--- config.mk ---
export PLATFORM = ihp-sg13g2
export DESIGN_NAME = cpu_mem_controller
export DESIGN_NICKNAME = d
export VERILOG_FILES = /design/src/rtl/cpu_pkg.sv /design/src/rtl/cpu_phase_counter.sv /design/src/rtl/cpu_mem_controller.sv
export SDC_FILE = /design/constraint.sdc
export NUM_CORES = 1
export LEC_CHECK = 0
export BUFFER_PORTS_ARGS = -buffer_cell sg13g2_buf_4
export CAP_MARGIN = 20
export CORE_AREA = 22 22 85 88
export DETAILED_ROUTE_END_ITERATION = 10
export DIE_AREA = 0 0 107 110
export GPL_TIMING_DRIVEN = 0
export SETUP_SLACK_MARGIN = 0.2
export SLEW_MARGIN = 20
export SYNTH_ARGS = -nofsm -noshare
export SYNTH_HDL_FRONTEND = slang
export SYNTH_HIERARCHICAL = 1
export SYNTH_SLANG_ARGS = --single-unit
--- constraint.sdc ---
create_clock -name clk -period 1.9 [get_ports clk]
set_clock_uncertainty 0.15 [all_clocks]
set_input_delay 0.285 -clock clk [delete_from_list [all_inputs] [get_ports clk]]
set_output_delay 0.285 -clock clk [all_outputs]
set_load 0.02 [all_outputs]
--- src/rtl/cpu_pkg.sv ---
// rtl/cpu_pkg.sv - opcode/phase types and helpers for the accumulator CPU sequencer
package cpu_pkg;

   localparam int OPC_W  = 3;
   localparam int PHASES = 8;
   localparam int PH_W   = $clog2(PHASES);

   typedef enum logic [OPC_W-1:0] {
      HLT = 3'd0,
      SKZ = 3'd1,
      ADD = 3'd2,
      AND = 3'd3,
      XOR = 3'd4,
      LDA = 3'd5,
      STO = 3'd6,
      JMP = 3'd7
   } opcode_e;

   typedef enum logic [PH_W-1:0] {
      INST_ADDR  = 3'd0,
      INST_FETCH = 3'd1,
      INST_LOAD  = 3'd2,
      IDLE       = 3'd3,
      OP_ADDR    = 3'd4,
      OP_FETCH   = 3'd5,
      ALU_OP     = 3'd6,
      STORE      = 3'd7
   } phase_e;

   // Opcodes that read an operand from memory and load the accumulator.
   function automatic logic is_aluop(input opcode_e op);
      return (op == ADD) || (op == AND) || (op == XOR) || (op == LDA);
   endfunction

endpackage

--- src/rtl/cpu_phase_counter.sv ---
// rtl/cpu_phase_counter.sv - run/halt flags and phase register; memory wait under CPU_CTRL_MEM_WAIT_EN
import cpu_pkg::*;

module cpu_phase_counter (
   input  logic             clk,
   input  logic             rst_n,
   input  logic             enable,
   input  logic [OPC_W-1:0] opcode,
`ifdef CPU_CTRL_MEM_WAIT_EN
   input  logic             mem_ready,
`endif
   output logic [PH_W-1:0]  phase,
   output logic             running,
   output logic             halted
);

   phase_e         phase_q;
   logic           running_q;
   logic           halted_q;
   logic           active;
   logic           hlt_now;
   logic           wait_ok;
   logic [PH_W-1:0] phase_nxt;

   // Sequencer is live only once started, enabled and not halted.
   always_comb begin
      active    = running_q & enable & ~halted_q;
      hlt_now   = active && (phase_q == OP_ADDR) && (opcode_e'(opcode) == HLT);
      phase_nxt = phase_q + 3'd1;
`ifdef CPU_CTRL_MEM_WAIT_EN
      // Fetch phases hold until the memory returns data.
      if ((phase_q == INST_FETCH) ||
          ((phase_q == OP_FETCH) && is_aluop(opcode_e'(opcode))))
         wait_ok = mem_ready;
      else
         wait_ok = 1'b1;
`else
      wait_ok = 1'b1;
`endif
   end

   // Phase advance, start latch and sticky halt; halt freezes phase at OP_ADDR.
   always_ff @(posedge clk or negedge rst_n) begin
      if (!rst_n) begin
         phase_q   <= INST_ADDR;
         running_q <= 1'b0;
         halted_q  <= 1'b0;
      end else begin
         if (enable)
            running_q <= 1'b1;
         if (hlt_now)
            halted_q <= 1'b1;
         else if (active && wait_ok)
            phase_q <= phase_e'(phase_nxt);
      end
   end

   assign phase   = phase_q;
   assign running = running_q;
   assign halted  = halted_q;

endmodule

--- src/rtl/cpu_mem_controller.sv ---
// rtl/cpu_mem_controller.sv - 8-phase strobe decoder for the accumulator CPU; mem_ready under CPU_CTRL_MEM_WAIT_EN
import cpu_pkg::*;

module cpu_mem_controller (
   input  logic             clk,
   input  logic             rst_n,
   input  logic             enable,
   input  logic [OPC_W-1:0] opcode,
   input  logic             zero,
`ifdef CPU_CTRL_MEM_WAIT_EN
   input  logic             mem_ready,
`endif
   output logic             sel,
   output logic             rd,
   output logic             wr,
   output logic             data_e,
   output logic             ld_ir,
   output logic             inc_pc,
   output logic             ld_pc,
   output logic             ld_ac,
   output logic             halt,
   output logic [2:0]       phase
);

   logic    running;
   logic    halted;
   logic    active;
   logic    aluop;
   opcode_e op;

   cpu_phase_counter u_phase (
      .clk       (clk),
      .rst_n     (rst_n),
      .enable    (enable),
      .opcode    (opcode),
`ifdef CPU_CTRL_MEM_WAIT_EN
      .mem_ready (mem_ready),
`endif
      .phase     (phase),
      .running   (running),
      .halted    (halted)
   );

   // Strobe decode from registered phase; everything is quiet unless active.
   always_comb begin
      sel    = 1'b0;
      rd     = 1'b0;
      wr     = 1'b0;
      data_e = 1'b0;
      ld_ir  = 1'b0;
      inc_pc = 1'b0;
      ld_pc  = 1'b0;
      ld_ac  = 1'b0;
      halt   = halted;
      op     = opcode_e'(opcode);
      aluop  = is_aluop(op);
      active = running & enable & ~halted;
      if (active) begin
         case (phase_e'(phase))
            INST_ADDR: begin
               sel = 1'b1;
            end
            INST_FETCH: begin
               sel = 1'b1;
               rd  = 1'b1;
            end
            INST_LOAD, IDLE: begin
               sel   = 1'b1;
               rd    = 1'b1;
               ld_ir = 1'b1;
            end
            OP_ADDR: begin
               inc_pc = 1'b1;
               halt   = (op == HLT);
            end
            OP_FETCH: begin
               sel = aluop;
               rd  = aluop;
            end
            ALU_OP: begin
               sel    = aluop;
               rd     = aluop;
               inc_pc = (op == SKZ) & zero;
               ld_pc  = (op == JMP);
               data_e = (op == STO);
            end
            STORE: begin
               sel    = aluop;
               rd     = aluop;
               ld_ac  = aluop;
               inc_pc = (op == JMP);
               ld_pc  = (op == JMP);
               wr     = (op == STO);
               data_e = (op == STO);
            end
            default: begin
               sel = 1'b0;
            end
         endcase
      end
   end

endmodule

### Word-level counts from Yosys, hierarchy flattened

Cells that the tools add are included.

* bits in registers: 5
* input port bits: 7
* word-level logic and storage cells: 54
* output and inout bits: 12

* equality and inequality tests: 14
* reductions and logical operators: 13
* mux-type cells: 18
* bitwise logic cells: 5
* $add $sub $neg: 1

Operator list (count)
* $eq 3x3->1 const B: 8
* $mux 1: 15
* $eq 3x2->1 const B: 4
* $eq 3x1->1 const B: 2
* $logic_not 3->1: 2
* $reduce_or 3->1: 2
* $pmux 1 s2: 2
* $reduce_or 2->1: 2
* $reduce_or 4->1: 1
* $add 3x1->3 const B: 1
* $and 1x1->1: 3
* $logic_or 1x1->1: 3
* $pmux 1 s3: 1
* $logic_and 1x1->1: 2
* $not 1->1: 2
* $reduce_and 2->1: 1

### Longest topological paths before layout

Gate-level depths: netlist (run 1).

* depth in word-level cells: 6
* mapped depth: 3

### Modules after synthesis

Netlist (run 1), hierarchy kept.

Modules (own cells, without submodules)
* cpu_phase_counter: cells each 20, area an instance 411.9 um2, times used 1
* cpu_mem_controller: cells each 30, area an instance 277.6 um2, times used 1

### Worst setup path before layout (run 1)

No wires, ideal clock.

* path type: flip-flop to output port
* from: reg u_phase.phase_q[2] (netlist: u_phase/phase[2])
* to: out data_e
* arrival time: 0.900 ns
* stages on the path, launching flop included: 4
* setup slack: 0.565 ns
* path buffers: 0
* data required time: 1.465 ns
* cell sequence: dfrbpq_1 and3_2 nand3_1 nor3_1

* cells in the longest elaborated chain, start to end: 4
* elaborated cells on any way between the ends: 5
* classes of those cells: eq/ne (2); mux (2); reduce/logical (1)

Ends and longest elaborated chain
* start: declaration: line cpu_phase_counter.sv:17 `phase_e phase_q;`
* start signal: assignment: line cpu_phase_counter.sv:54 `phase_q <= phase_e'(phase_nxt);`
* $eq 3x3->1: line cpu_mem_controller.sv:59 `case (phase_e'(phase))`
* $reduce_or 2->1 (no source line) (*)
* $mux 1 (*)
* $mux 1 (*): line cpu_mem_controller.sv:58 `if (active) begin`
* end: declaration: line cpu_mem_controller.sv:16 `output logic data_e,`

Mark *: on every way between the ends. The rest lies on a longest branch, timed or not.

### Worst setup path after layout (run 1)

* from: reg u_phase.phase_q[2] (netlist: u_phase/phase[2])
* to: out ld_pc

* cells in the longest elaborated chain, start to end: 4
* elaborated cells on any way between the ends: 5
* classes of those cells: eq/ne (2); mux (2); reduce/logical (1)

Ends and longest elaborated chain
* $eq 3x3->1: line cpu_mem_controller.sv:59
* $reduce_or 2->1 (no source line) (*)
* $mux 1 (*)
* $mux 1 (*): line cpu_mem_controller.sv:58
* end: declaration: line cpu_mem_controller.sv:19 `output logic ld_pc,`

Marks and branches as above.

==> results of run 1 <==
-- report_power, final --
part | switching (mW) | total, mW | internal [mW]
registers | 0.0425 | 0.240 | 0.197
clock network | 0.0272 | 0.0599 | 0.0325
logic | 0.132 | 0.253 | 0.121
total | 0.202 | 0.553 | 0.351
-- how the worst max path moves through the flow --
stage                   to  depth (start not counted)
finish               ld_pc                          4
global route         ld_pc                          4
CTS                     wr                          4
detailed placement      wr                          5
global placement        wr                          5
floorplan           data_e                          3
-- area by class of cell --
class	count	area share, %
clock buffers	3	2.768
flip-flops and latches	5	24.91
repair buffers	18	26.57
multi-input cells	38	40.77
clock inverters	1	0.5535
inverters	7	4.428
-- kinds of logic after synthesis --
| family | count (synthesis) | synth area share (%) |
|---|---|---|
| AO/OA/AOI/OAI | 5 | 7.105 |
| flip-flops | 5 | 35.53 |
| AND/OR/NAND/NOR | 30 | 44.74 |
| buffers and inverters | 7 | 6.316 |
| XOR/XNOR | 3 | 6.316 |
-- state kept, by name, summed over array words and instances, names as in the netlist --
register         count
u_phase/halted       1
u_phase/phase        3
u_phase/running      1
-- critical path: stages (launching register included) --
cell	delay [ps]
dfrbpq_1	260
and3_2	200
nand3_1	190
nor3_1	160
buf_4	140
-- placed cells by master (no fill, tap or decap), types with 2 or more instances in the layout --
master	instances
nand4_1	2
nand2_1	4
nor4_2	2
nor2_1	5
nand2b_1	2
nand3_1	3
xor2_1	2
dfrbpq_1	5
buf_4	18
and2_1	2
buf_2	3
a21oi_1	2
o21ai_1	2
nor3_1	4
inv_1	7
-- routing by layer --
layer   global-route usage [%]  up-vias  routed length [µm]
Metal1                       -      219                   -
Metal3                   3.344        0                 724
Metal2                   5.678      184                 958
Metal4                       0        0                   0
Metal5                       0        -                   0
==> flow_metrics.env, run 1 <==
export IMPL_status="completed"
export IMPL_drv_slew=0
export IMPL_drt_wl_total_mm=1.683
export IMPL_post_cts_setup_buffers=0
export IMPL_die_h_um=110
export IMPL_multiInputGateArea_um2=401.0
export IMPL_period_share_pct=80.11
export IMPL_first_global_vias=409
export IMPL_clock_fmax_ghz=0.6570
export IMPL_cts_sinks=5
export IMPL_numCtsBuffers=3
export IMPL_total_power_mw=0.5526
export IMPL_gp_congestion=0.4790
export IMPL_num_io_pins=19
export IMPL_die_x_um=107
export IMPL_ff2ff_setup_slack_ps=970
export IMPL_cts_root_buf="buf_2"
export IMPL_clk_latency_ps=140
export IMPL_placed_cell_area_um2=950.7
export IMPL_tritoncts="done"
export IMPL_setup_slack_ps=377.9
export IMPL_cp_max_fo=7
export IMPL_final_area_um2=983.4
export IMPL_syn_avg_cell_area_um2=13.79
export IMPL_synth_area_leader_cell="dfrbpq_1"
export IMPL_leakagePower_nw=196.8
export IMPL_numPortBuffers=18
export IMPL_fanout_violations=0
export IMPL_worstPathArrival_ps=1090
export IMPL_nets=80
export IMPL_crit_path_end_kind="primary output"
export IMPL_synth_flop_cell="dfrbpq_1"
export IMPL_relSlewSlack_pct=92.31
export IMPL_start_util_pct=17.06
export IMPL_hold_viol_final=0
export IMPL_coreArea_um2=4041
export IMPL_synthCells=50
export IMPL_syn_area_um2=689.5
export IMPL_drtIter0Drc=24
export IMPL_required_ps=1460
export IMPL_synth_top_area_share_pct=35.53
export IMPL_dp_slack_ps=455.6
export IMPL_worstReg2RegEnd="u_phase/halted"
export IMPL_dieArea_um2=11770
export IMPL_yosysMostFrequentCell="inv_1"
export IMPL_tns_ps=0
export IMPL_first_pass_iters=2
export IMPL_dp_hpwl_mm=1.410
export IMPL_criticalPathCategory="reg2out"
export IMPL_diodes=0
export IMPL_grt_pass1_wl_mm=2.642
export IMPL_period_needed_ps=1522
export IMPL_crit_start="u_phase/phase[2]"
export IMPL_track_usage_pct=2.192
export IMPL_worstMarginPinSlew_ps=192.9
export IMPL_pwr_density_cell_nw_per_um2=562.0
export IMPL_cts_resized_gates=0
export IMPL_instances_no_fill=72
export IMPL_ir_drop_v=0.003629
export IMPL_synth_nets=57
export IMPL_clkTransAtPathRegs_ps=40
export IMPL_holdBufCountCts=0
export IMPL_fillers=287
export IMPL_regArea_um2=244.9
export IMPL_yosys_top_cells_count="inv_1, dfrbpq_1, nor2_1, nand2_1, nor3_1"
export IMPL_htree_levels=1
export IMPL_ys_seq_area_share_pct=35.53
export IMPL_areaGrowthSynthToFinish_pct=42.63
export IMPL_dpl_cell_count=68
export IMPL_yosys_register_bits=5
export IMPL_ant_nets=0
export IMPL_num_rows=17
export IMPL_vias_per_cell=5.597
export IMPL_drive_above_1_share_pct=36.11
export IMPL_yosys_warnings=4
export IMPL_hp_class="in2async"
export IMPL_grt_max_degree=8
export IMPL_tapCellCount=0
export IMPL_rsz0062_at_grt="false"
export IMPL_drv_cap=0
export IMPL_ctsLongestPathBuffers=2
export IMPL_reg2reg_from="u_phase/phase[1]"
export IMPL_grt_overflow=0
export IMPL_drc=0
export IMPL_start_kind="register"
export IMPL_synth_area_leaders="dfrbpq_1, nor4_2, nor2_1, nor3_1, inv_1"
export IMPL_wl_per_cell_um=23.38
export IMPL_whs_ps=180.2
export IMPL_setup_violations=0
export IMPL_antenna_found_initial=0
export IMPL_vias=403
export IMPL_reg2reg_depth=3
export IMPL_finish_utilization_pct=24.34
export IMPL_synth_distinct_cells=22
No activity file was read; power rests on OpenSTA's default activity.
==> inputs of run 2 (changes only) <==
==> constraint.sdc (replaced) <==
create_clock -name clk -period 1.45 [get_ports clk]
set_clock_uncertainty 0.15 [all_clocks]
set_input_delay 0.2175 -clock clk [delete_from_list [all_inputs] [get_ports clk]]
set_output_delay 0.2175 -clock clk [all_outputs]
set_load 0.02 [all_outputs]
==> run 2 against run 1 <==
- sequential cell count unchanged
- cell count is 8.3% higher
- utilization rose by 3.2 points
- register-to-register slack got worse by 490 ps
- via count is 5.5% higher
- critical path depth up 1
- setup slack worse by 230 ps
- count of clock-buffer cells in the layout unchanged
==> flow_metrics.env, run 2 (synthesis results as in run 1) <==
export IMPL_drv_slew=0
export IMPL_worstPathArrival_ps=930
export IMPL_num_rows=17
export IMPL_cts_root_buf="buf_2"
export IMPL_status="completed"
export IMPL_ctsLongestPathBuffers=2
export IMPL_ir_drop_v=0.004617
export IMPL_drv_cap=0
export IMPL_track_usage_pct=2.309
export IMPL_grt_overflow=0
export IMPL_die_x_um=107
export IMPL_drive_above_1_share_pct=48.72
export IMPL_start_kind="register"
export IMPL_wl_metal2_mm=1.016
export IMPL_vias=425
export IMPL_num_io_pins=19
export IMPL_start_util_pct=17.06
export IMPL_layout_common_cells="buf_4, inv_1, nor3_2"
export IMPL_nets=86
export IMPL_combPwrFrac_pct=51.5
export IMPL_rsz0062_at_grt="true"
export IMPL_drt_wl_total_mm=1.779
export IMPL_netSwitchingPower_mw=0.2893
export IMPL_clkTransAtPathRegs_ps=40
export IMPL_cp_max_fo=4
export IMPL_cts_sinks=5
export IMPL_clk_latency_ps=140
export IMPL_wl_metal3_um=745
export IMPL_ant_nets=0
export IMPL_worstMarginPinSlew_ps=169.4
export IMPL_hp_class="in2reg"
export IMPL_pwr_density_cell_nw_per_um2=720.8
export IMPL_largest_reg_flops=3
export IMPL_dp_hpwl_mm=1.410
export IMPL_leakagePower_nw=190.8
export IMPL_hp_start="enable"
export IMPL_dieArea_um2=11770
export IMPL_seqPwrFrac_pct=38.6
export IMPL_hold_viol_final=0
export IMPL_htree_levels=1
export IMPL_multiInputGateArea_um2=437.3
export IMPL_swShare_pct=36.09
export IMPL_grt_max_degree=8
export IMPL_relSlewSlack_pct=93.24
export IMPL_period_needed_ps=1297
export IMPL_die_h_um=110
export IMPL_criticalPathCategory="reg2out"
export IMPL_max_stage_delay_ps=190
export IMPL_holdBufCountCts=0
export IMPL_vias_per_cell=5.449
export IMPL_gp_congestion=0.4790
export IMPL_drc=0
export IMPL_grt_pass1_wl_mm=2.829
export IMPL_coreArea_um2=4041
export IMPL_tns_ps=0
export IMPL_clkPwrFrac_pct=9.9
export IMPL_numCtsBuffers=3
export IMPL_setup_violations=0
export IMPL_fanout_violations=0
export IMPL_fillers=284
export IMPL_tapCellCount=0
export IMPL_layout_commonest_cell="buf_4"
export IMPL_metal4WireLength_um=17
export IMPL_antenna_found_initial=0
export IMPL_period_share_pct=89.48
export IMPL_tritoncts="done"
export IMPL_regArea_um2=250.4
export IMPL_numPortBuffers=18
export IMPL_diodes=0
export IMPL_clock_fmax_ghz=0.7707
export IMPL_drtIter0Drc=23
export IMPL_wl_per_cell_um=22.81
export IMPL_crit_start="u_phase/running"
export IMPL_setup_slack_ps=152.5
export IMPL_cp_slowest_cell="dfrbpq_2"
export IMPL_dp_slack_ps=140.6
export IMPL_cellInternalPower_mw=0.5122
export IMPL_areaGrowthSynthToFinish_pct=61.32
export IMPL_crit_top_cell="buf_4"
export IMPL_crit_chain="and3_2 -> nand3_1 -> buf_4 -> nor4_2 -> buf_4"
export IMPL_reg2reg_from="u_phase/running"
export IMPL_first_pass_iters=4
export IMPL_first_global_vias=433
export IMPL_crit_path_end_kind="primary output"
export IMPL_required_ps=1080
## run 2: worst max-delay path: cells and delay by family, from the launching register on
kind,cells,cell delay [ps]
and+or+nand+nor,3,350
DFF,1,190
buffers and inverters,2,250
## run 2: worst paths after layout
check | to | slack, ps | depth (start not counted)
min in group asynchronous | u_phase/phase[2] | 120 | 1
max in group asynchronous | u_phase/phase[0] | 1010 | 1
max | wr | 150 | 5
min | u_phase/running | 110 | 2
max reg2reg | u_phase/phase[0] | 480 | 4
min reg2reg | u_phase/halted | 180 | 1
## run 2: cell type report
class / count / area share (%)
clock buffer: 3 / 2.447
clock inverter: 1 / 0.4894
inverter: 7 / 3.915
multi-input combinational: 38 / 39.31
sequential: 5 / 22.51
timing repair buffer: 24 / 31.32
## run 2: power by group through the flow
stage | sequential [mW] | clock [mW] | combinational [mW]
global placement | 0.315 | 0 | 0.335
floorplan | 0.325 | 0 | 0.167
detailed placement | 0.318 | 0 | 0.337
CTS | 0.309 | 0.0829 | 0.376
global route | 0.318 | 0.0890 | 0.452
finish | 0.309 | 0.0796 | 0.413
## run 2: stage by stage
step	cell area (µm²)	utilization, %	hold slack (ps)	total power, mW	std cells
after floorplan	689.5	-	152.8	0.4920	50
after global placement	950.7	23.53	163.0	0.6495	68
after global routing	1112	27.53	105.8	0.8589	78
final	1112	27.53	114.3	0.8017	78
after detailed placement	950.7	23.53	167.4	0.6552	68
after CTS	1052	26.04	110.6	0.7672	77
## run 2: layer usage
| layer | up-vias | global-route usage (%) | part of all wire, % |
|---|---|---|---|
| Metal5 | - | 0 | 0 |
| Metal4 | 0 | 0 | 0.96 |
| Metal3 | 2 | 3.439 | 42 |
| Metal2 | 193 | 6.087 | 57 |
| Metal1 | 230 | - | - |
## run 2: repair_timing
action,CTS,global route
endpoints found under the setup margin,5,8
cloned,0,0
pin swaps,4,6
setup buffers,5,1
resized for setup,6,7
==> inputs of run 3 (changes only) <==
==> constraint.sdc (replaced) <==
create_clock -name clk -period 1.4 [get_ports clk]
set_clock_uncertainty 0.15 [all_clocks]
set_input_delay 0.21 -clock clk [delete_from_list [all_inputs] [get_ports clk]]
set_output_delay 0.21 -clock clk [all_outputs]
set_load 0.02 [all_outputs]
==> run 3 against run 2 <==
- sequential power is 5% higher
- utilization is 0.45 points lower
- count of clock-buffer cells in the layout stayed put
- critical path depth stayed put
- largest cell class unchanged
==> flow_metrics.env, run 3 (synthesis results as in run 1) <==
export IMPL_status="completed"
export IMPL_drt_wl_total_mm=1.872
export IMPL_dpl_cell_count=68
export IMPL_nets=86
export IMPL_leakagePower_nw=191.7
export IMPL_fanout_violations=0
export IMPL_clkPwrFrac_pct=10.3
export IMPL_period_share_pct=91.79
export IMPL_cp_max_fo=4
export IMPL_worstPathArrival_ps=930
export IMPL_dieArea_um2=11770
export IMPL_clock_fmax_ghz=0.7782
export IMPL_rsz0062_at_grt="true"
export IMPL_cellInternalPower_mw=0.5066
export IMPL_tritoncts="done"
export IMPL_clkTransAtPathRegs_ps=40
export IMPL_dp_hpwl_mm=1.418
export IMPL_num_io_pins=19
export IMPL_worstMarginPinSlew_ps=168.9
export IMPL_tapCellCount=0
export IMPL_holdBufCountCts=0
export IMPL_die_x_um=107
export IMPL_gp_congestion=0.4827
export IMPL_period_needed_ps=1285
export IMPL_drv_slew=0
export IMPL_cts_root_buf="buf_2"
export IMPL_layout_common_cells="buf_4, inv_1, dfrbpq_2"
export IMPL_reg2reg_depth=5
export IMPL_netSwitchingPower_mw=0.2947
export IMPL_coreArea_um2=4041
export IMPL_drive_above_1_share_pct=47.44
export IMPL_numCtsBuffers=3
export IMPL_grt_pass1_wl_mm=2.894
export IMPL_areaGrowthSynthToFinish_pct=58.68
export IMPL_wl_metal2_mm=1.088
export IMPL_vias_per_cell=5.487
export IMPL_reg2reg_from="u_phase/running"
export IMPL_worstReg2RegEnd="u_phase/phase[2]"
export IMPL_wl_per_cell_um=24.00
export IMPL_ff2ff_setup_slack_ps=390
export IMPL_tns_ps=0
export IMPL_relSlewSlack_pct=93.26
export IMPL_layout_commonest_cell="buf_4"
export IMPL_ant_nets=0
export IMPL_die_h_um=110
export IMPL_metal4WireLength_um=15
export IMPL_ir_drop_v=0.005335
export IMPL_diodes=0
export IMPL_numPortBuffers=18
export IMPL_seqPwrFrac_pct=40.3
export IMPL_drv_cap=0
export IMPL_cts_sinks=5
export IMPL_antenna_found_initial=0
export IMPL_crit_path_end_kind="primary output"
export IMPL_start_util_pct=17.06
export IMPL_setup_slack_ps=115.0
export IMPL_grt_max_degree=8
export IMPL_first_pass_iters=4
export IMPL_hold_viol_final=0
export IMPL_pwr_density_cell_nw_per_um2=732.6
export IMPL_wl_metal3_um=769
export IMPL_required_ps=1040
export IMPL_largest_reg_flops=3
export IMPL_first_global_vias=466
export IMPL_ctsLongestPathBuffers=2
export IMPL_combPwrFrac_pct=49.4
export IMPL_grt_overflow=0
export IMPL_start_kind="register"
export IMPL_dp_slack_ps=91.10
export IMPL_clk_latency_ps=140
export IMPL_instances_no_fill=78
export IMPL_criticalPathCategory="reg2out"
export IMPL_htree_levels=1
export IMPL_track_usage_pct=2.372
export IMPL_hp_class="in2async"
export IMPL_vias=428
export IMPL_num_rows=17
export IMPL_swShare_pct=36.77
export IMPL_drc=0
export IMPL_drtIter0Drc=35
export IMPL_setup_violations=0
[run 3: worst max-delay path by stage]
stage / startpoint / endpoint
final: u_phase/running / wr
after global routing: u_phase/running / data_e
after CTS: u_phase/running / wr
after detailed placement: enable / wr
after global placement: enable / wr
after floorplan: u_phase/phase[2] / data_e
[run 3: layout make-up]
| cell class | count | area (µm²) |
|---|---|---|
| Fill cell | 282 | 2947 |
| Timing Repair Buffer | 24 | 337.5 |
| Clock inverter | 1 | 5.443 |
| Inverter | 7 | 43.55 |
| Clock buffer | 3 | 27.22 |
| Multi-Input combinational cell | 38 | 426.4 |
| Sequential cell | 5 | 254.0 |
[run 3: metal layers]
layer,vias to the layer above,GRT usage (%),share of wire [%]
Metal5,-,0,0
Metal4,0,0,0.80
Metal3,4,3.631,41
Metal2,194,6.127,58
Metal1,230,-,-
[run 3: power groups by stage]
stage	clock network, mW	logic (mW)	registers, mW
2_1_floorplan	0	0.173	0.340
3_3_place_gp	0	0.347	0.329
3_5_place_dp	0	0.349	0.332
4_1_cts	0.0855	0.390	0.319
5_1_grt	0.0922	0.436	0.332
6_report	0.0827	0.396	0.323
[run 3: repair_timing]
action | 4_1_cts | 5_1_grt
setup buffers | 5 | 1
endpoints found under the hold margin | 0 | 0
pin swaps | 5 | 5
gates resized for setup | 5 | 6
endpoints found under the setup margin | 5 | 9
[run 3: critical path, cell delays in order, from the launching register on]
cell and delay, ps:
dfrbpq_2 190, and3_2 140, nand3_1 90, buf_4 100, nor4_2 120, buf_4 140
[run 3: through the flow]
step                      instance area, µm²  utilization [%]  hold slack, ps  total power, mW
after global placement                 952.6            23.57           160.2           0.6758
after global routing                    1094            27.08           102.5           0.8608
after detailed placement               952.6            23.57           160.8           0.6817
after floorplan                        691.3                -           152.8           0.5127
after CTS                               1052            26.04           105.2           0.7939
final                                   1094            27.08           110.7           0.8015
